[config.mk]
export PLATFORM = asap7
export DESIGN_NAME = rr_arbiter_8
export DESIGN_NICKNAME = d
export VERILOG_FILES = /design/src/rtl/rr_arb_pkg.sv /design/src/rtl/rr_pick_8.sv /design/src/rtl/rr_arbiter_8.sv
export SDC_FILE = /design/constraint.sdc
export NUM_CORES = 1
export LEC_CHECK = 0
export BUFFER_PORTS_ARGS = -buffer_cell BUFx2_ASAP7_75t_R
export CORE_ASPECT_RATIO = 1.2
export CORE_MARGIN = 1
export CORE_UTILIZATION = 32
export CORNER = WC
export DETAILED_ROUTE_END_ITERATION = 12
export GPL_TIMING_DRIVEN = 0
export SLEW_MARGIN = 15
export SYNTH_ARGS = -nofsm -noshare
export SYNTH_HDL_FRONTEND = slang
export SYNTH_SLANG_ARGS = --single-unit
[constraint.sdc]
# times in ps, capacitances in fF
create_clock -name clk -period 1070 [get_ports clk]
set_input_delay 53.5 -clock clk [delete_from_list [all_inputs] [get_ports clk]]
set_output_delay 53.5 -clock clk [all_outputs]
set_load 0.5 [all_outputs]
[src/rtl/rr_arb_pkg.sv]
// Shared types and sizes for the 8-way round-robin arbiter.
// Imported by the pick logic and the arbiter top.
package rr_arb_pkg;

    localparam int NUM_REQ = 8;
    localparam int SEL_W   = 3;

    typedef enum logic {
        IDLE  = 1'b0,
        GRANT = 1'b1
    } state_t;

endpackage

[src/rtl/rr_pick_8.sv]
// Rotate-and-priority search: first set req bit at or after ptr.
// Purely combinational; any flags a non-empty request vector.
module rr_pick_8
    import rr_arb_pkg::*;
(
    input  logic [NUM_REQ-1:0] req,
    input  logic [SEL_W-1:0]   ptr,
    output logic [SEL_W-1:0]   w,
    output logic               any
);

    logic [2*NUM_REQ-1:0] dbl;
    logic [NUM_REQ-1:0]   rot;
    logic [SEL_W-1:0]     off;

    // Bit k of rot is requester ptr+k, so the lowest set bit wins.
    assign dbl = {req, req};
    assign rot = dbl[ptr +: NUM_REQ];

    always_comb begin
        off = '0;
        for (int i = NUM_REQ - 1; i >= 0; i--) begin
            if (rot[i]) off = SEL_W'(i);
        end
    end

    assign w   = ptr + off;
    assign any = |req;

endmodule

[src/rtl/rr_arbiter_8.sv]
// Round-robin arbiter driving a 3-to-8 decoder (sel -> S, en -> E).
// Grants end on req drop or hold timeout, always followed by one idle cycle.
module rr_arbiter_8
    import rr_arb_pkg::*;
#(
    parameter int MAX_HOLD = 16,
    parameter int CNT_W    = 5
) (
    input  logic               clk,
    input  logic               rst_n,
    input  logic [NUM_REQ-1:0] req,
    output logic [SEL_W-1:0]   sel,
    output logic               en,
    output logic               timeout
);

    localparam logic [CNT_W-1:0] LAST =
        CNT_W'((MAX_HOLD == 0) ? 0 : MAX_HOLD - 1);

    state_t           state;
    logic [SEL_W-1:0] ptr;
    logic [CNT_W-1:0] cnt;
    logic [SEL_W-1:0] w;
    logic             any;
    logic             hit;
    logic             held;

    rr_pick_8 u_pick (
        .req (req),
        .ptr (ptr),
        .w   (w),
        .any (any)
    );

    assign held = req[sel];
    assign hit  = (MAX_HOLD != 0) && (cnt == LAST);

    always_ff @(posedge clk or negedge rst_n) begin
        if (!rst_n) begin
            state   <= IDLE;
            sel     <= '0;
            en      <= 1'b0;
            timeout <= 1'b0;
            ptr     <= '0;
            cnt     <= '0;
        end else begin
            timeout <= 1'b0;
            unique case (state)
                IDLE: begin
                    if (any) begin
                        sel   <= w;
                        en    <= 1'b1;
                        cnt   <= '0;
                        state <= GRANT;
                    end
                end
                GRANT: begin
                    if (!held || hit) begin
                        en      <= 1'b0;
                        ptr     <= sel + SEL_W'(1);
                        state   <= IDLE;
                        // A holder that dropped req is a normal release.
                        timeout <= held;
                    end else if (MAX_HOLD != 0) begin
                        cnt <= cnt + CNT_W'(1);
                    end
                end
            endcase
        end
    end

endmodule

[asap7_excerpts/config.mk]
# Excerpt of asap7/config.mk
# A value set with ?= is a default, which the design's own settings replace.
export DONT_USE_CELLS          = *x1p*_ASAP7* *xp*_ASAP7*
export DONT_USE_CELLS          += SDF* ICG*
export IO_PLACER_H             ?= M4
export IO_PLACER_V             ?= M5
export PLACE_DENSITY ?= 0.60
export MIN_ROUTING_LAYER       ?= M2
export MIN_CLK_ROUTING_LAYER   ?= M4
export MAX_ROUTING_LAYER       ?= M7
[asap7_excerpts/tech.lef]
# Excerpt of asap7/lef/asap7_tech_1x_201209.lef
LAYER M1
  TYPE ROUTING ;
  DIRECTION VERTICAL ;
  PITCH 0.036 ;
  WIDTH 0.018 ;
END M1
LAYER M2
  TYPE ROUTING ;
  DIRECTION HORIZONTAL ;
  WIDTH 0.018 ;
  PITCH 0.045 0.036 ;
END M2
LAYER M3
  TYPE ROUTING ;
  DIRECTION VERTICAL ;
  PITCH 0.036 ;
  WIDTH 0.018 ;
END M3
LAYER M4
  TYPE ROUTING ;
  DIRECTION HORIZONTAL ;
  PITCH 0.048 ;
  WIDTH 0.024 ;
END M4
LAYER M5
  TYPE ROUTING ;
  DIRECTION VERTICAL ;
  PITCH 0.048 ;
  WIDTH 0.024 ;
END M5
LAYER M6
  TYPE ROUTING ;
  DIRECTION HORIZONTAL ;
  PITCH 0.064 ;
  WIDTH 0.032 ;
END M6
LAYER M7
  TYPE ROUTING ;
  DIRECTION VERTICAL ;
  PITCH 0.064 ;
  WIDTH 0.032 ;
  TYPE ROUTING ;
  DIRECTION VERTICAL ;
END M7
# Excerpt of asap7/lef/asap7sc7p5t_28_R_1x_220121a.lef
SITE asap7sc7p5t
  CLASS CORE ;
  SIZE 0.054 BY 0.270 ;
END asap7sc7p5t
[asap7_excerpts/setRC.tcl]
# Excerpt of asap7/setRC.tcl
# kohm/um and fF/um, for estimates until the routed wires are extracted.
set_layer_rc -layer M2 -resistance 4.62311E-02 -capacitance 1.84542E-01
set_layer_rc -layer M3 -resistance 3.63251E-02 -capacitance 1.53955E-01
set_layer_rc -layer M4 -resistance 2.03083E-02 -capacitance 1.89434E-01
set_layer_rc -layer M5 -resistance 1.93005E-02 -capacitance 1.71593E-01
set_layer_rc -layer M6 -resistance 1.18619E-02 -capacitance 1.76146E-01
set_layer_rc -layer M7 -resistance 1.25311E-02 -capacitance 1.47030E-01
set_wire_rc -signal -resistance 3.23151E-02 -capacitance 1.73323E-01
set_wire_rc -clock -resistance 5.13971E-02 -capacitance 1.44549E-01
[asap7_excerpts/cells.lib]
/* Parts of the Liberty data used for synthesis and timing (excerpt, values as in the source). It
   holds, for a selection of cell families, the type with the most instances after synthesis of run
   1. Some cells of the worst setup path after layout of run 1 are included. Delay tables are given
   for some arcs of that path, cut to the rows and columns near its slews and loads. Where several
   tables fit an arc's edges, the slowest sets its delay; tables that set no delay on this path are
   left out. The other tables are samples, cut to their first index points. All files have the units
   and conditions of the first. Other cells, attributes and tables are omitted. */
/* asap7/lib/NLDM/asap7sc7p5t_AO_RVT_SS_nldm_211120.lib.gz */
library (asap7sc7p5t_AO_RVT_SS_nldm_211120) {
  delay_model : table_lookup;
  capacitive_load_unit (1,ff);
  leakage_power_unit : "1pW";
  time_unit : "1ps";
  voltage_unit : "1V";
  input_threshold_pct_fall : 50;
  input_threshold_pct_rise : 50;
  nom_temperature : 100;
  nom_voltage : 0.63;
  output_threshold_pct_fall : 50;
  output_threshold_pct_rise : 50;
  slew_lower_threshold_pct_fall : 10;
  slew_lower_threshold_pct_rise : 10;
  slew_upper_threshold_pct_fall : 90;
  slew_upper_threshold_pct_rise : 90;
  operating_conditions (PVT_0P63V_100C) {
    process : 1;
    temperature : 100;
    voltage : 0.63;
  }
  lu_table_template (delay_template_7x7_x1) {
    variable_1 : input_net_transition;
    variable_2 : total_output_net_capacitance;
  }
  cell (AO221x1_ASAP7_75t_R) {
    area : 0.1458;
    pin (Y) {
      direction : output;
      function : "(A1 * A2) + (B1 * B2) + (C)";
      timing () {
        related_pin : "A2";
        timing_sense : positive_unate;
        timing_type : combinational;
        when : "(A1 * !B1 * !B2 * !C)";
        cell_rise (delay_template_7x7_x1) {
          index_1 ("20, 40");
          index_2 ("1.44, 2.88");
          values ( \
            "47.2351, 57.4805", \
            "52.443, 62.4797" \
          );
        }
      }
    }
    pin (A1) {
      direction : input;
      capacitance : 0.437155;
    }
    pin (A2) {
      direction : input;
      capacitance : 0.404668;
    }
    pin (B1) {
      direction : input;
      capacitance : 0.483656;
    }
    pin (B2) {
      direction : input;
      capacitance : 0.451061;
    }
    pin (C) {
      direction : input;
      capacitance : 0.447895;
    }
  }
}
/* asap7/lib/NLDM/asap7sc7p5t_INVBUF_RVT_SS_nldm_220122.lib.gz */
library (asap7sc7p5t_INVBUF_RVT_SS_nldm_211120) {
  lu_table_template (delay_template_7x7_x1) {
    variable_1 : input_net_transition;
    variable_2 : total_output_net_capacitance;
  }
  cell (BUFx4_ASAP7_75t_R) {
    area : 0.10206;
    pin (Y) {
      direction : output;
      function : "A";
      timing () {
        related_pin : "A";
        timing_sense : positive_unate;
        timing_type : combinational;
        cell_fall (delay_template_7x7_x1) {
          index_1 ("80, 160");
          index_2 ("2.88, 5.76, 11.52");
          values ( \
            "66.2139, 71.813, 80.8017", \
            "86.3026, 92.5362, 102.195" \
          );
        }
      }
    }
    pin (A) {
      direction : input;
      capacitance : 0.511385;
    }
  }
  cell (INVx1_ASAP7_75t_R) {
    area : 0.04374;
    leakage_power () {
      value : 707.158;
    }
    pin (Y) {
      direction : output;
      function : "!A";
    }
    pin (A) {
      direction : input;
      capacitance : 0.578766;
    }
  }
}
/* asap7/lib/NLDM/asap7sc7p5t_OA_RVT_SS_nldm_211120.lib.gz */
library (asap7sc7p5t_OA_RVT_SS_nldm_211120) {
  lu_table_template (delay_template_7x7_x1) {
    variable_1 : input_net_transition;
    variable_2 : total_output_net_capacitance;
  }
  power_lut_template (power_template_7x7_x1) {
    variable_1 : input_transition_time;
    variable_2 : total_output_net_capacitance;
  }
  cell (OA211x2_ASAP7_75t_R) {
    area : 0.11664;
    leakage_power () {
      value : 2244.72;
    }
    pin (Y) {
      direction : output;
      function : "(A1 * B * C) + (A2 * B * C)";
      internal_power () {
        related_pin : "C";
        when : "(!A1 * A2 * B)";
        rise_power (power_template_7x7_x1) {
          index_1 ("5, 10, 20");
          index_2 ("1.44, 2.88, 5.76");
          values ( \
            "0.144204, 0.147983, 0.153356", \
            "0.143526, 0.147316, 0.152739", \
            "0.142332, 0.146423, 0.15177" \
          );
        }
      }
    }
    pin (A1) {
      direction : input;
      capacitance : 0.452518;
    }
    pin (A2) {
      direction : input;
      capacitance : 0.481403;
    }
    pin (B) {
      direction : input;
      capacitance : 0.364942;
    }
    pin (C) {
      direction : input;
      capacitance : 0.375156;
    }
  }
  cell (OA21x2_ASAP7_75t_R) {
    area : 0.10206;
    pin (Y) {
      direction : output;
      function : "(A1 * B) + (A2 * B)";
      timing () {
        related_pin : "A2";
        timing_sense : positive_unate;
        timing_type : combinational;
        cell_rise (delay_template_7x7_x1) {
          index_1 ("20, 40");
          index_2 ("1.44, 2.88");
          values ( \
            "34.4244, 40.1702", \
            "40.7443, 46.4653" \
          );
        }
      }
    }
    pin (A1) {
      direction : input;
      capacitance : 0.513005;
    }
    pin (A2) {
      direction : input;
      capacitance : 0.542924;
    }
    pin (B) {
      direction : input;
      capacitance : 0.531608;
    }
  }
}
/* asap7/lib/NLDM/asap7sc7p5t_SEQ_RVT_SS_nldm_220123.lib */
library (asap7sc7p5t_SEQ_RVT_SS_nldm_220123) {
  power_lut_template (passive_power_template_7x1) {
    variable_1 : input_transition_time;
  }
  cell (DFFASRHQNx1_ASAP7_75t_R) {
    area : 0.37908;
    leakage_power () {
      value : 4004.39;
    }
    pin (QN) {
      direction : output;
      function : "IQN";
    }
    pin (CLK) {
      direction : input;
      capacitance : 0.433982;
      internal_power () {
        when : "(!D * !RESETN * !SETN * !QN)";
        rise_power (passive_power_template_7x1) {
          index_1 ("5, 10");
          values ( \
            "0.212268, 0.210696" \
          );
        }
      }
    }
    pin (D) {
      direction : input;
      capacitance : 0.527811;
    }
    pin (RESETN) {
      direction : input;
      capacitance : 0.704025;
    }
    pin (SETN) {
      direction : input;
      capacitance : 1.02641;
    }
    ff (IQN,IQNN) {
      clear : "!SETN";
      clocked_on : "CLK";
      next_state : "!D";
      preset : "!RESETN";
    }
  }
}
/* asap7/lib/NLDM/asap7sc7p5t_SIMPLE_RVT_SS_nldm_211120.lib.gz */
library (asap7sc7p5t_SIMPLE_RVT_SS_nldm_211120) {
  lu_table_template (delay_template_7x7_x1) {
    variable_1 : input_net_transition;
    variable_2 : total_output_net_capacitance;
  }
  cell (FAx1_ASAP7_75t_R) {
    area : 0.20412;
    pin (CON) {
      direction : output;
      function : "(!A * !B) + (!A * !CI) + (!B * !CI)";
      timing () {
        related_pin : "CI";
        timing_sense : negative_unate;
        timing_type : combinational;
        when : "(!A * B)";
        cell_rise (delay_template_7x7_x1) {
          index_1 ("40, 80");
          index_2 ("0.72, 1.44");
          values ( \
            "38.159, 47.5405", \
            "48.9991, 60.1423" \
          );
        }
      }
    }
    pin (SN) {
      direction : output;
      function : "(A * B * !CI) + (A * !B * CI) + (!A * B * CI) + (!A * !B * !CI)";
    }
    pin (A) {
      direction : input;
      capacitance : 1.68142;
    }
    pin (B) {
      direction : input;
      capacitance : 1.83977;
    }
    pin (CI) {
      direction : input;
      capacitance : 1.3961;
    }
  }
  cell (OR3x1_ASAP7_75t_R) {
    area : 0.08748;
    pin (Y) {
      direction : output;
      function : "(A) + (B) + (C)";
      timing () {
        related_pin : "B";
        timing_sense : positive_unate;
        timing_type : combinational;
        cell_fall (delay_template_7x7_x1) {
          index_1 ("20, 40, 80");
          index_2 ("0.72, 1.44");
          values ( \
            "45.6194, 51.1394", \
            "49.9718, 55.5064", \
            "57.4705, 63.2275" \
          );
        }
      }
    }
    pin (A) {
      direction : input;
      capacitance : 0.549179;
    }
    pin (B) {
      direction : input;
      capacitance : 0.510903;
    }
    pin (C) {
      direction : input;
      capacitance : 0.511424;
    }
  }
  cell (XNOR2x1_ASAP7_75t_R) {
    area : 0.17496;
    pin (Y) {
      direction : output;
      function : "(A * B) + (!A * !B)";
      timing () {
        related_pin : "B";
        timing_sense : negative_unate;
        timing_type : combinational;
        when : "!A";
        cell_rise (delay_template_7x7_x1) {
          index_1 ("10, 20");
          index_2 ("0.72, 1.44");
          values ( \
            "16.0648, 20.7886", \
            "18.6137, 23.3377" \
          );
        }
      }
    }
    pin (A) {
      direction : input;
      capacitance : 1.3931;
    }
    pin (B) {
      direction : input;
      capacitance : 1.40192;
    }
  }
}
# Yosys cells after proc, flatten, opt, wreduce, memory -nomap -nowiden
# Cells that the tools add are included.
[word_totals]
regBits = 14
inputBits = 10
[classes]
addsub = 3
n_lt_le_gt_ge = 1
n_eq_ne = 4
shifts = 1
n_mux = 21
bitwise_logic = 1
reduce_logical = 7
[op_table]
columns = ["operator", "n"]
rows = [
  ["3-bit 2-to-1 mux", 8],
  ["16-bit by 4-bit variable part select with 8-bit output", 1],
  ["5-bit 2-to-1 mux", 2],
  ["5-bit case mux with 2 select lines", 1],
  ["2-bit AND reduction", 4],
  ["8-bit OR reduction", 1],
  ["1-bit 2-to-1 mux", 7],
  ["5-bit by 1-bit adder with 5-bit output (second input constant)", 1],
  ["5-bit by 4-bit equality test with 1-bit output (second input constant)", 1],
  ["3-bit by 4-bit < comparator with 1-bit output (second input constant)", 1],
  ["2-bit != test (second input constant)", 2],
  ["1-bit case mux with 2 select lines", 2],
  ["3-bit by 1-bit adder with 3-bit output (second input constant)", 1],
  ["3-bit adder", 1],
  ["1-bit binary-select mux with 3-bit select", 1],
  ["2-bit by 1-bit != test with 1-bit output (second input constant)", 1],
  ["1-bit zero test", 1],
  ["1-bit logical OR", 1],
  ["1-bit NOT", 1],
]

# Depth between registers and ports, before layout
# Gate-level depths: netlist of run 1.
[logic_depth]
word_depth = 10
ltp_mapped = 11

# Hierarchy
# From an unflattened synthesis of run 1, not the netlist that was laid out.
[unflattened]
cells_unflattened = 207
area_unflattened_um2 = 24.815
[by_module_without_submodules]
columns = ["module", "instances", "cells_per_inst", "area_per_inst_um2", "seq_area_each_um2"]
rows = [
  ["rr_arbiter_8", 1, 117, 15.455, 5.307],
  ["rr_pick_8", 1, 90, 9.360, 0.000],
]

# Least setup slack after synthesis of run 1
# OpenSTA, ideal clock, no wires.
[synth_timing]
path_kind = "reg2reg"
start = "register ptr[1]"
end = "register sel[2]"
setup_ps = 34.1
arrival_time_ps = 557.7
t_required_ps = 1035.9
slack_ps = 478.3
path_stages_with_launch = 11
period_less_slack_ps = 591.7
cell_sequence = "DFFASRHQNx1 > BUFx4 > OA211x2 > OR3x1 > OAI21x1 > AO221x1 > AOI211x1 > FAx1 > XNOR2x2 > XNOR2x1 > OA21x2"
[synth_via]
elab_chain_cells = 10
[synth_lines]
columns = ["item", "line_no", "source"]
rows = [
  ["from (decl)", "rr_arbiter_8.sv:21", "logic [SEL_W-1:0] ptr;"],
  ["from (signal assigned)", "rr_arbiter_8.sv:60", "ptr <= sel + SEL_W'(1);"],
  ["16-bit by 4-bit variable part select with 8-bit output", "rr_pick_8.sv:18", "assign rot = dbl[ptr +: NUM_REQ];"],
  ["3-bit 2-to-1 mux (8 in a row)", "rr_pick_8.sv:23", "if (rot[i]) off = SEL_W'(i);"],
  ["3-bit adder *", "rr_pick_8.sv:27", "assign w = ptr + off;"],
  ["to (signal assigned)", "rr_arbiter_8.sv:51", "sel <= w;"],
  ["to (decl)", "rr_arbiter_8.sv:12", "output logic [SEL_W-1:0] sel,"],
]
# Every way passes the cells marked *; elsewhere a longest branch is shown, timed or not.
# A chain may end at the register's enable or synchronous reset.

# Worst setup path in the final report of run 1
# Same ends and word-level chain as after synthesis.

# Use of the excerpt's cells after synthesis of run 1
[synth_cell_usage]
columns = ["cell", "n", "area_um2"]
rows = [
  ["INVx1", 19, 0.831],
  ["OA211x2", 15, 1.750],
  ["DFFASRHQNx1", 14, 5.307],
  ["OA21x2", 12, 1.225],
  ["OR3x1", 5, 0.437],
  ["AO221x1", 3, 0.437],
  ["FAx1", 1, 0.204],
  ["XNOR2x1", 1, 0.175],
  ["BUFx4", 1, 0.102],
  ["other types (29)", 106, 11.664],
  ["total", 177, 22.132],
]

# Slew, load and delay along the final worst setup path of run 1
# Loads are pin plus wire capacitance. Wire resistance can move a delay away from a plain table lookup.
[layout_launch]
path_kind = "reg2reg"
launch_clk_at_ps = 59.8
[layout_path_arcs]
columns = ["cell", "arc", "edge_in_out", "wire_delay_in_ps", "in_slew_ps", "output_load_fF", "cell_delay_ps", "out_arrival_ps"]
rows = [
  ["DFFASRHQNx1", "CLK to QN", "rise to fall", 0.0, 34.3, 4.82, 127.8, 187.6],
  ["BUFx4", "A to Y", "fall to fall", 0.7, 82.7, 7.22, 74.4, 262.7],
  ["OA211x2", "C to Y", "fall to fall", 1.5, 33.9, 1.19, 64.3, 328.5],
  ["OR3x1", "B to Y", "fall to fall", 0.1, 22.7, 1.19, 49.8, 378.3],
  ["OAI21x1", "B to Y", "fall to rise", 0.0, 24.0, 0.57, 13.3, 391.7],
  ["AO221x1", "A2 to Y", "rise to rise", 0.0, 25.1, 2.81, 58.2, 449.9],
  ["AOI211x1", "A2 to Y", "rise to fall", 0.2, 50.2, 1.51, 42.8, 492.9],
  ["FAx1", "CI to CON", "fall to rise", 0.1, 49.6, 0.89, 43.1, 536.1],
  ["XNOR2x2", "B to Y", "rise to fall", 0.1, 63.7, 1.43, 65.9, 602.1],
  ["XNOR2x1", "B to Y", "fall to rise", 0.1, 18.6, 0.74, 18.4, 620.5],
  ["OA21x2", "A2 to Y", "rise to rise", 0.1, 30.6, 0.65, 34.6, 655.2],
]
[layout_path_end]
arrival_time_ps = 655.3
t_required_ps = 1106.0
slack_ps = 450.7

==> results of run 1 <==
==> power by group through the flow <==
| stage | Combinational [mW] | Sequential (mW) | Clock [mW] |
|---|---|---|---|
| 2_1_floorplan | 0.101 | 0.0233 | 0 |
| 3_3_place_gp | 0.113 | 0.0243 | 0 |
| 3_5_place_dp | 0.114 | 0.0241 | 0 |
| 4_1_cts | 0.114 | 0.0240 | 0.00589 |
| 5_1_grt | 0.119 | 0.0245 | 0.00627 |
| 6_report | 0.114 | 0.0240 | 0.00573 |
==> worst min path at each step <==
stage          startpoint                  to  slack, ps  depth (start not counted)
2_1_floorplan       rst_n  cnt[0]$_DFFE_PN0P_         25                          0
3_3_place_gp        rst_n  cnt[2]$_DFFE_PN0P_         70                          1
3_5_place_dp        rst_n  cnt[2]$_DFFE_PN0P_         71                          1
4_1_cts             rst_n  cnt[4]$_DFFE_PN0P_         17                          2
5_1_grt             rst_n     state$_DFF_PN0_         15                          2
6_report            rst_n     state$_DFF_PN0_         16                          2
==> logic make-up after synthesis <==
| kind of cell | synth area share |
|---|---|
| compound gates | 0.377 |
| simple gates | 0.238 |
| buf+inv | 0.112 |
| flops | 0.240 |
| xor+xnor | 0.0224 |
| fa+ha+maj | 0.00922 |
| other cells | 0.00198 |
==> registers in the layout, summed over array words and instances, names as in the netlist <==
register  count
cnt           5
en            1
ptr           3
sel           3
state         1
timeout       1
==> cell usage after synthesis, types with 2 or more instances <==
| master | number |
|---|---|
| OA21x2_ASAP7_75t_R | 12 |
| AOI211x1_ASAP7_75t_R | 5 |
| BUFx3_ASAP7_75t_R | 2 |
| OR4x2_ASAP7_75t_R | 2 |
| AOI21x1_ASAP7_75t_R | 5 |
| AOI221x1_ASAP7_75t_R | 2 |
| NAND2x1_ASAP7_75t_R | 13 |
| INVx2_ASAP7_75t_R | 3 |
| XNOR2x2_ASAP7_75t_R | 2 |
| AO22x1_ASAP7_75t_R | 3 |
| AND3x1_ASAP7_75t_R | 5 |
| OAI21x1_ASAP7_75t_R | 8 |
| AND4x1_ASAP7_75t_R | 3 |
| BUFx12f_ASAP7_75t_R | 3 |
| OR3x1_ASAP7_75t_R | 5 |
| OA211x2_ASAP7_75t_R | 15 |
| OR2x2_ASAP7_75t_R | 3 |
| INVx1_ASAP7_75t_R | 19 |
| AO221x1_ASAP7_75t_R | 3 |
| DFFASRHQNx1_ASAP7_75t_R | 14 |
| AO21x1_ASAP7_75t_R | 12 |
| OR4x1_ASAP7_75t_R | 4 |
| NOR2x1_ASAP7_75t_R | 6 |
| AND2x2_ASAP7_75t_R | 8 |
| AO32x1_ASAP7_75t_R | 5 |
| NAND2x2_ASAP7_75t_R | 3 |
==> cell type report <==
type,instances,area share
Multi-Input combinational cell,130,0.551
Sequential cell,14,0.205
Tap cell,66,0.0742
Buffer,9,0.0540
Timing Repair Buffer,15,0.0422
Inverter,23,0.0416
Tie cell,14,0.0236
Clock buffer,3,0.00843
==> layout by cell type (no fill, tap or decap), types with 2 or more instances in the layout <==
master,n
AOI21x1_ASAP7_75t_R,5
AOI221x1_ASAP7_75t_R,2
BUFx2_ASAP7_75t_R,19
BUFx3_ASAP7_75t_R,2
AND4x1_ASAP7_75t_R,3
AND2x2_ASAP7_75t_R,8
OAI21x1_ASAP7_75t_R,8
NAND2x2_ASAP7_75t_R,3
OA21x2_ASAP7_75t_R,12
AO32x1_ASAP7_75t_R,5
OR4x2_ASAP7_75t_R,2
OR3x1_ASAP7_75t_R,5
INVx1_ASAP7_75t_R,19
AND3x1_ASAP7_75t_R,5
NAND2x1_ASAP7_75t_R,13
XNOR2x2_ASAP7_75t_R,2
BUFx12f_ASAP7_75t_R,3
AO21x1_ASAP7_75t_R,12
DFFASRHQNx1_ASAP7_75t_R,14
OR4x1_ASAP7_75t_R,4
AOI211x1_ASAP7_75t_R,5
TIEHIx1_ASAP7_75t_R,14
AO22x1_ASAP7_75t_R,3
OA211x2_ASAP7_75t_R,15
NOR2x1_ASAP7_75t_R,6
OR2x2_ASAP7_75t_R,3
AO221x1_ASAP7_75t_R,3
INVx2_ASAP7_75t_R,3
==> per-layer routing <==
metal,global-route usage,vias up,part of all wire
M4,0.0123,7,0.080
M6,0,0,0
M7,0,-,0
M2,0.117,1030,0.37
M5,0.0115,0,0.013
M1,-,688,-
M3,0.116,73,0.54
==> stage by stage <==
stage | area [µm²] | setup WS (ps) | hold WS [ps] | cells
6_report | 25.9 | 451 | 16.1 | 274
5_1_grt | 25.9 | 431 | 14.7 | 274
4_1_cts | 25.9 | 450 | 16.9 | 274
3_5_place_dp | 25.6 | 455 | 71.2 | 270
3_3_place_gp | 25.6 | 453 | 70.2 | 270
2_1_floorplan | 22.7 | 478 | 25.3 | 190
==> worst max-delay path, stage by stage, from the launching register on <==
cell	delay (ps)
DFFASRHQNx1_ASAP7_75t_R	128
BUFx4_ASAP7_75t_R	74
OA211x2_ASAP7_75t_R	64
OR3x1_ASAP7_75t_R	50
OAI21x1_ASAP7_75t_R	13
AO221x1_ASAP7_75t_R	58
AOI211x1_ASAP7_75t_R	43
FAx1_ASAP7_75t_R	43
XNOR2x2_ASAP7_75t_R	66
XNOR2x1_ASAP7_75t_R	18
OA21x2_ASAP7_75t_R	35
==> metrics list, run 1 <==
- Once detail routing completed, the nets flagged for antenna violations numbered 0.
* Total power divided by cell area: 5530 mW/mm²
- Required time reported for the critical path endpoint: 1106 ps
* Worst-path clk slew: 36 ps
- Global placement routability congestion: 0.499
- Sequential-to-total area share from yosys stat: 0.240
* M4 layer wire length in the routed design: 36 µm
* Critical path peak fanout: 10
* Number of hold-repair buffers added at the cts stage: 1
- Timing would allow up to 1610 MHz.
- Vertical extent of the die: 11.1 µm
- CTS tree: built
- Internal power: 78.8 µW
- Summed over all layers, the global routing overflow is 0.
- Post-CTS sizing: 0
- Via Count: 1798
- Ratio of cells with drive above 1 in the final layout: 0.380
* Synthesized cell area: 22.1 µm²
* Area of the die: 107 µm²
- The worst setup path is captured at a flip-flop.
- CTS H-tree lvls: 1
* Number of setup buffers added after CTS: 0
* NumNets Final: 221
- Worst Clk Skew: 5.08 ps
- The critical path starts at ptr[1]$_DFFE_PN0P_.
* Wire length per cell after detailed routing: 1.64 µm
- In the final layout, the multi-input gates occupy 14.3 µm².
- Total power: 144 µW
* Peak VDD IR: 0.000948 V
* Launch instance of the worst register-to-register path: ptr[1]$_DFFE_PN0P_
- Result of the run: completed
- Setup repair after global routing left no endpoint under its margin.
- The die is 9.59 µm wide.
- First-pass GRT wire length: 733 µm
- Synthesized netlist cell count: 177
- For this design the static power due to leakage is 235 nW.
- Sw frac: 0.449
- 15 I/O pins were placed.
- At the pin with the least slew margin, the transition time is 93.3 ps.
* Clock sink count: 14
- Max-cap violations in this run came to 0.
- Slack of the worst reg-to-reg path: 451 ps
- Class of the most critical setup path: flip-flop to flip-flop
* Antenna fix cells: 0
* Aggregate negative setup slack: 0 ps
* Largest net degree at the start of global routing: 15
- CTS Buf Count: 3
* Distinct cell type count after synthesis: 38
- Final period demand of the worst path: 619 ps
* Clock tree root buffer cell: BUFx2_ASAP7_75t_R
* Proportion of register bits with asynchronous set or reset after synthesis: 1.00
* Reg-to-reg critical path endpoint: sel[2]$_DFFE_PN0P_
- Worst Path Arrival: 655 ps
- Switching Power: 64.4 µW
- Cell depth of the worst flop-to-flop path: 10
* Number of violations reported at the end of detailed-routing iteration 0: 30
* Clock latency reported for the late side of the worst-skew pair: 61 ps
* Dominant cell type by area after synthesis: DFFASRHQNx1_ASAP7_75t_R
* Post-Route WL: 448 µm
- Worst setup SP type: flip-flop
- The share of total power dissipated in combinational logic is 0.793.
- Once layout is complete, the utilization of the core stands at 0.385.
- HPWL after DPL: 362 µm
- Setup violations remaining at the end of the flow were counted as 0.
- After detailed routing, the number of vias per cell comes to 6.56.
- GRT Overall Usage: 0.0535
- Share of the cycle needed by the critical path after routing: 0.579
- Register area: 5.31 µm²
- Synthesis-to-layout area growth: 17.2%
- End point of the critical path: sel[2]$_DFFE_PN0P_
- Filler Cell Count: 360
* M3 routed WL: 241 µm
- The initialized floorplan defines 33 standard-cell rows.
- Share of power burned in registers: 0.167
* Clock share of power: 0.040
- In this run the worst hold path is classified as input port to async pin.
- Flip-flop and latch count after synthesis: 14
* Final Hold Fails: 0
* Remaining DRCs: 0
* Yosys Warn Count: 1
- The pre-antenna-repair detailed-routing pass consisted of 2 iterations.
- Final max-slew violation count: 0
* Vias in the first global route: 1586
- Dividing the synthesized area by the synthesized cell count gives 0.125 µm².
- The worst pin sits at a relative slew slack of 0.708.
- Number of I/O port buffers: 14
- The longest clock path from root to sink contains 2 buffers.
- Cells taking the most area after synthesis: DFFASRHQNx1_ASAP7_75t_R (24%), OA211x2_ASAP7_75t_R (7.9%), OA21x2_ASAP7_75t_R (5.5%), NAND2x1_ASAP7_75t_R (5.1%), AO21x1_ASAP7_75t_R (4.7%)
- Main synth FF type: DFFASRHQNx1_ASAP7_75t_R
* Area of the core: 67.4 µm²
* Share of Yosys cell area claimed by the top area cell type: 0.240
- Starting density of the core: 0.329
- WL M2: 164 µm
Power figures use the tool's default switching activity.
==> run 2, diff against run 1 <==
Clock period 1070 ps to 630 ps, I/O delays scaled along.
==> run 2 against run 1 <==
Effect of this change: sequential power is 68% higher; utilization up 0.35 points; via count rose by 0.67%; fmax up 1.6%; cell area grew 0.90%.
==> metrics list, run 2 (same netlist as run 1, synthesis figures left out) <==
* Final max-slew violation count: 0 (unchanged)
* Area of the core: 67.4 µm² (unchanged)
- The arrival time reported for the critical path endpoint was 642 ps (-13 ps).
- GRT Overall Usage: 0.0536 (+0.000136)
* Result of the run: completed
- The M3 track utilization from global routing came to 0.117 (+0.000293).
- Overall die width: 9.59 µm (unchanged)
- The clock sink total came to 14 (unchanged).
- Fmax: 1640 MHz (+1.6%)
* Family with the most delay on the worst path: compound AO/OA/AOI/OAI gates
- Most frequent cells in the layout: BUFx2_ASAP7_75t_R (21), INVx1_ASAP7_75t_R (19), OA211x2_ASAP7_75t_R (15)
* Required time reported for the critical path endpoint: 662 ps (-444 ps)
* Post-Route WL: 452 µm (+0.89%)
- NumNets Final: 224 (+1.4%)
* Remaining DRCs: 0 (unchanged)
- Chain of cells forming the critical path: BUFx12f -> NAND2x2 -> OA21x2 -> OR4x2 -> AND4x2 -> AO221x1 -> AOI211x1 -> FAx1 -> XNOR2x2 -> XNOR2x1 -> OA21x2
* Total power divided by cell area: 9380 mW/mm² (+70%)
* Starting density of the core: 0.329 (unchanged)
- Total power: 246 µW (+71%)
* Number of optimization iterations in the first detailed-route pass: 2 (unchanged)
- The worst-case clock skew came to 5.04 ps (-0.0424 ps).
- M4 layer wire length in the routed design: 33 µm (-8.3%)
- Worst hold path class: input port to async pin
- The worst setup path is of the flip-flop to flip-flop kind.
- The final global-route overflow total was 0 (unchanged).
- Worst-path clk slew: 36 ps (about the same)
* Clock tree root buffer cell: BUFx2_ASAP7_75t_R
- Leakage power total: 239 nW (+1.5%)
* Category of the worst setup path capture point: flip-flop
* Largest net degree at the start of global routing: 15 (unchanged)
* Antenna-violating nets left: 0 (unchanged)
* CTS tree: built
* Peak VDD IR: 0.00162 V (+71%)
* WL M2: 169 µm (+3.0%)
- Worst slew margin relative to its limit: 0.711 (+0.00220)
- HPWL after DPL: 362 µm (unchanged)
- The M4 track demand over resource in global routing was 0.0123 (unchanged).
- The peak fanout along the critical path came to 10 (unchanged).
- The total I/O pin count came to 15 (unchanged).
- The length of routed M3 wiring was 241 µm (unchanged).
* Number of violations reported at the end of detailed-routing iteration 0: 23 (-23%)
- Area of the die: 107 µm² (unchanged)
* Most common cell after layout, fill and taps aside: BUFx2_ASAP7_75t_R
* Count of buffering cells on the critical path with inverters included: 1 (unchanged)
* Worst setup SP type: flip-flop
- CTS Buf Count: 3 (unchanged)
- The slowest stage of the critical path belongs to the cell DFFASRHQNx1_ASAP7_75t_R.
- Worst path max stage delay: 122 ps (-6 ps)
- Synthesis-to-layout area growth: 18.3%
- Antenna fix cells: 0 (unchanged)
- Measured slew at the worst slew-check pin: 92.6 ps (-0.703 ps)
- Aggregate negative setup slack: 0 ps (unchanged)
- Largest register FFs: 5 (unchanged)
- The number of global-route vias before repair came to 1592 (+0.38%).
- Share of the cycle needed by the critical path after routing: 0.968 (+0.389)
* Max-cap check violation count: 0 (unchanged)
- Final-report setup violation count: 0 (unchanged)
- The detailed-route via count is 1810 (+0.67%).
- Number of placed cells counting well taps: 270 (unchanged)
- The most numerous cell type found on the critical path is OA21x2_ASAP7_75t_R.
- Vertical extent of the die: 11.1 µm (unchanged)
* Maximum clock insertion buffer count: 2 (unchanged)
- CTS H-tree lvls: 1 (unchanged)
* Final period demand of the worst path: 610 ps (-9.72 ps)
* Wire length per cell after detailed routing: 1.63 µm (-0.20%)
* Unrepaired setup endpoints after global routing: false
- The layer flagged by global routing as most heavily used is M2.
* Number of placement rows: 33 (unchanged)
- The wire length of the first global-routing pass came to 736 µm (+0.41%).
* Biggest registers after layout: cnt (5), ptr (3), sel (3)
- The average vias per placed instance is 6.53 (-0.42%).
- cnt holds more flip-flops than any other register.
- The insertion delay to the later sink of the worst-skew pair is 61 ps (about the same).
- Global placement routability congestion: 0.499 (unchanged)
* Global routing usage on M2: 0.118 (+0.000357)
- The count of port buffers added during placement is 14 (unchanged).
- Final Hold Fails: 0 (unchanged)
- The final cell count without fillers is 277 (+1.1%).
- Ratio of cells with drive above 1 in the final layout: 0.389 (+0.00882)
==> run 2: changes by cell type in the layout (fill, tap and decap cells not counted) <==
cell               before  now
BUFx2_ASAP7_75t_R      19   21
BUFx3_ASAP7_75t_R       2    3
==> run 2: timing repair <==
action | in CTS | in global routing
hold buffers | 2 | 0
endpoints found under the hold margin | 14 | 0
setup endpoints to repair | 0 | 1
gates resized for setup | 0 | 0
setup buffers | 0 | 2
==> run 2: worst paths after layout <==
kind	end	slack, ps	depth (start not counted)	from
worst max-delay path	sel[2]$_DFFE_PN0P_	20	11	ptr[0]$_DFFE_PN0P_
worst min-delay path	state$_DFF_PN0_	18	3	rst_n
worst max register to register	sel[2]$_DFFE_PN0P_	20	11	ptr[0]$_DFFE_PN0P_
worst min register to register	cnt[4]$_DFFE_PN0P_	80	1	cnt[4]$_DFFE_PN0P_
max in group asynchronous	sel[2]$_DFFE_PN0P_	581	3	rst_n
min in group clk	cnt[4]$_DFFE_PN0P_	80	1	cnt[4]$_DFFE_PN0P_
==> run 2: power breakdown <==
part	switching, mW	leakage, nW	internal (mW)
registers	0.00855	32.1	0.0317
clock network	0.00588	2.83	0.00383
logic	0.0955	204	0.0998
==> run 2: per-stage QoR <==
| step | util | hold slack [ps] | area (µm²) | setup slack (ps) |
|---|---|---|---|---|
| finish | 0.389 | 17.9 | 26.2 | 20.4 |
| global route | 0.389 | 16.8 | 26.2 | 0.340 |
| CTS | 0.386 | 18.0 | 26.0 | 9.91 |
| detailed placement | 0.381 | 49.2 | 25.6 | 14.9 |
| global placement | 0.381 | 48.2 | 25.6 | 12.7 |
| floorplan | - | 3.25 | 22.7 | 38.3 |
==> run 2: area by class of cell <==
class                   count  area, µm²
repair buffers             18       1.33
well taps                  66       1.92
plain buffers               9       1.40
inverters                  23       1.08
fillers                   365       41.2
clock buffers               3      0.219
flip-flops and latches     14       5.31
tie cells                  14      0.612
multi-input cells         130       14.3
==> run 2: worst register-to-register path: cells and delay by family (launching register included) <==
kind / cells / stage delay (ps)
xor+xnor: 2 / 84
compound gates: 4 / 178
fa+ha+maj: 1 / 43
simple gates: 3 / 105
flops: 1 / 122
buf+inv: 1 / 49
==> run 2: routing by layer <==
layer / share of wire / up-vias
M1: - / 694
M2: 0.37 / 1036
M3: 0.53 / 73
M4: 0.073 / 7
M5: 0.013 / 0
M6: 0 / 0
M7: 0 / -
==> run 3, diff against run 2 <==
Clock period 630 ps to 749 ps, I/O delays scaled along.
==> run 3 against run 2 <==
Effect of this change: count of clock-buffer cells in the layout unchanged; sequential cell count stayed put; routed wire length stayed put; final cell count is 0.72% lower; register-to-register slack improved by 110 ps; via count grew 0.39%; sequential share of layout area increased by 0.13 points; cell area fell by 0.61%; first-iteration DRC count is 83% higher; fmax fell by 1.7%; largest cell class unchanged.
==> metrics list, run 3 (same netlist as run 1, synthesis figures left out) <==
- Global placement routability congestion: 0.499 (unchanged)
- Top sig layer: M5
- The area of the core came to 67.4 µm² (unchanged).
* Antenna fix cells: 0 (unchanged)
* Peak VDD IR: 0.00136 V (-16%)
- Worst setup SP type: flip-flop
* Synthesis-to-layout area growth: 17.5%
- The total routed wire length on the M2 layer is 174 µm (+3.0%).
* Number of standard cells in the final layout excluding fillers: 275 (-0.72%)
- CTS Buf Count: 3 (unchanged)
* M3 routed WL: 242 µm (+0.41%)
- CTS H-tree lvls: 1 (unchanged)
- The total of endpoints with negative setup slack in the final report came to 0 (unchanged).
- Placed instance area: 25.6 µm² (unchanged)
- The placed wire-length estimate after detailed placement came to 362 µm (unchanged).
- The clock-pin transition on the worst setup and hold timing paths came to 36 ps (about the same).
* Ratio of routed vias to standard cells: 6.61 (+1.1%)
* Slack of the worst reg-to-reg path: 129 ps (+108 ps)
- The path class of the tightest hold or removal check is input port to async pin.
- The final critical-path required period was 620 ps (+10.6 ps).
- The post-route antenna net violation count was 0 (unchanged).
- Leakage power total: 236 nW (-1.1%)
- Remaining DRCs: 0 (unchanged)
- Number of I/O port buffers: 14 (unchanged)
- The insertion delay to the later sink of the worst-skew pair was 61 ps (about the same).
* Fmax: 1610 MHz (-1.7%)
* Most common cell after layout, fill and taps aside: BUFx2_ASAP7_75t_R
* Post-Route WL: 452 µm (unchanged)
- In the final layout, the registers with the most flip-flops are cnt (5), ptr (3), sel (3).
- Class of the most critical setup path: flip-flop to flip-flop
- Area of the die: 107 µm² (unchanged)
* Number of optimization iterations in the first detailed-route pass: 2 (unchanged)
* Worst Clk Skew: 5.11 ps (+0.0729 ps)
- Result of the run: completed
- The total routing usage reported by global routing was 0.0535 (-0.000136).
- The max-slew headroom at the worst pin is 0.707 (-0.00330).
- The cell family contributing the most delay on the critical path is compound AO/OA/AOI/OAI gates.
- Count of buffering cells on the critical path with inverters included: 1 (unchanged)
* Clock tree root buffer cell: BUFx2_ASAP7_75t_R
- Total power divided by cell area: 7890 mW/mm² (-16%)
- Aggregate negative setup slack: 0 ps (unchanged)
- Vertical extent of the die: 11.1 µm (unchanged)
* End-of-flow core utilization: 0.386 (-0.00238)
* Overall die width: 9.59 µm (unchanged)
* Maximum clock insertion buffer count: 2 (unchanged)
* Number of placed cells counting well taps: 270 (unchanged)
- Max-cap check violation count: 0 (unchanged)
* Share of the cycle needed by the critical path after routing: 0.828 (-0.140)
* Ratio of cells with drive above 1 in the final layout: 0.383 (-0.00585)
- STA classifies the critical path endpoint as a flip-flop.
- Largest net degree at the start of global routing: 15 (unchanged)
- NumNets Final: 222 (-0.89%)
- The final global-route overflow total was 0 (unchanged).
* First-pass GRT wire length: 733 µm (-0.41%)
- The total length of routed M4 wires came to 29 µm (-12%).
- The flip-flop count of the largest register after layout came to 5 (unchanged).
* Final max-slew violation count: 0 (unchanged)
- Worst path slowest cell: DFFASRHQNx1_ASAP7_75t_R
- Starting density of the core: 0.329 (unchanged)
* Worst path max stage delay: 129 ps (+7 ps)
* Worst Path Arrival: 656 ps (+14 ps)
- Unrepaired setup endpoints after global routing: false
* Wire length per cell after detailed routing: 1.64 µm (+0.73%)
* Top-level port count: 15 (unchanged)
* Number of placement rows: 33 (unchanged)
* Critical path peak fanout: 10 (unchanged)
* Clock sink count: 14 (unchanged)
- The number of hold violations in the final report was 0 (unchanged).
* Register with the most flip-flops: cnt
* Vias in the first global route: 1586 (-0.38%)
* Measured slew at the worst slew-check pin: 93.6 ps (+1.05 ps)
- Fin area: 26.0 µm² (-0.61%)
- The required time at the worst-slack endpoint is 785 ps (+123 ps).
- The critical path goes through BUFx4 -> OA211x2 -> OR3x1 -> OAI21x1 -> AO221x1 -> AOI211x1 -> FAx1 -> XNOR2x2 -> XNOR2x1 -> OA21x2.
- The detailed-route via count came to 1817 (+0.39%).
- Number of violations reported at the end of detailed-routing iteration 0: 42 (+83%)
- TritonCTS built the clock tree.
* Most frequent cells in the layout: BUFx2_ASAP7_75t_R (20), INVx1_ASAP7_75t_R (19), OA211x2_ASAP7_75t_R (15)
* Number of setup buffers added after CTS: 0 (unchanged)
run 3: through the flow:
step / power, mW / worst slack (ps) / hold slack [ps]
3_5_place_dp: 0.197 / 134 / 55.2
3_3_place_gp: 0.197 / 132 / 54.2
5_1_grt: 0.214 / 110 / 22.3
2_1_floorplan: 0.178 / 157 / 9.20
4_1_cts: 0.205 / 129 / 0.827
6_report: 0.205 / 129 / 22.9
run 3: area by class of cell:
type	instances	area, µm²
clock buffer	3	0.219
timing repair buffer	16	1.17
inverter	23	1.08
tie	14	0.612
fill	360	41.3
tap	66	1.92
buffer	9	1.40
sequential	14	5.31
multi-input combinational	130	14.3
run 3: final timing paths:
| path | from | end | cells after the start |
|---|---|---|---|
| max | ptr[1]$_DFFE_PN0P_ | sel[2]$_DFFE_PN0P_ | 10 |
| min | rst_n | state$_DFF_PN0_ | 3 |
| max reg2reg | ptr[1]$_DFFE_PN0P_ | sel[2]$_DFFE_PN0P_ | 10 |
| min reg2reg | cnt[4]$_DFFE_PN0P_ | cnt[4]$_DFFE_PN0P_ | 1 |
| max in group asynchronous | rst_n | sel[2]$_DFFE_PN0P_ | 3 |
| min in group clk | cnt[4]$_DFFE_PN0P_ | cnt[4]$_DFFE_PN0P_ | 1 |
run 3: layer usage:
layer,vias up,GRT usage
M7,-,0
M2,1054,0.117
M3,66,0.116
M1,690,-
M4,7,0.0123
M5,0,0.0115
M6,0,0
run 3: timing repair:
action                    in CTS  in global routing
hold buffers                   1                  1
resized for setup              0                  0
hold endpoints to repair      14                  7
run 3: power by group:
part / internal (mW) / leakage, nW / switching (mW)
Sequential: 0.0267 / 32.1 / 0.00759
Clock: 0.00322 / 2.83 / 0.00496
Combinational: 0.0828 / 201 / 0.0797
run 3: worst register-to-register path, stage by stage, from the launching register on:
cell	delay, ps
DFFASRHQNx1_ASAP7_75t_R	129
BUFx4_ASAP7_75t_R	75
OA211x2_ASAP7_75t_R	66
OR3x1_ASAP7_75t_R	50
OAI21x1_ASAP7_75t_R	13
AO221x1_ASAP7_75t_R	58
AOI211x1_ASAP7_75t_R	43
FAx1_ASAP7_75t_R	43
XNOR2x2_ASAP7_75t_R	66
XNOR2x1_ASAP7_75t_R	18
OA21x2_ASAP7_75t_R	35
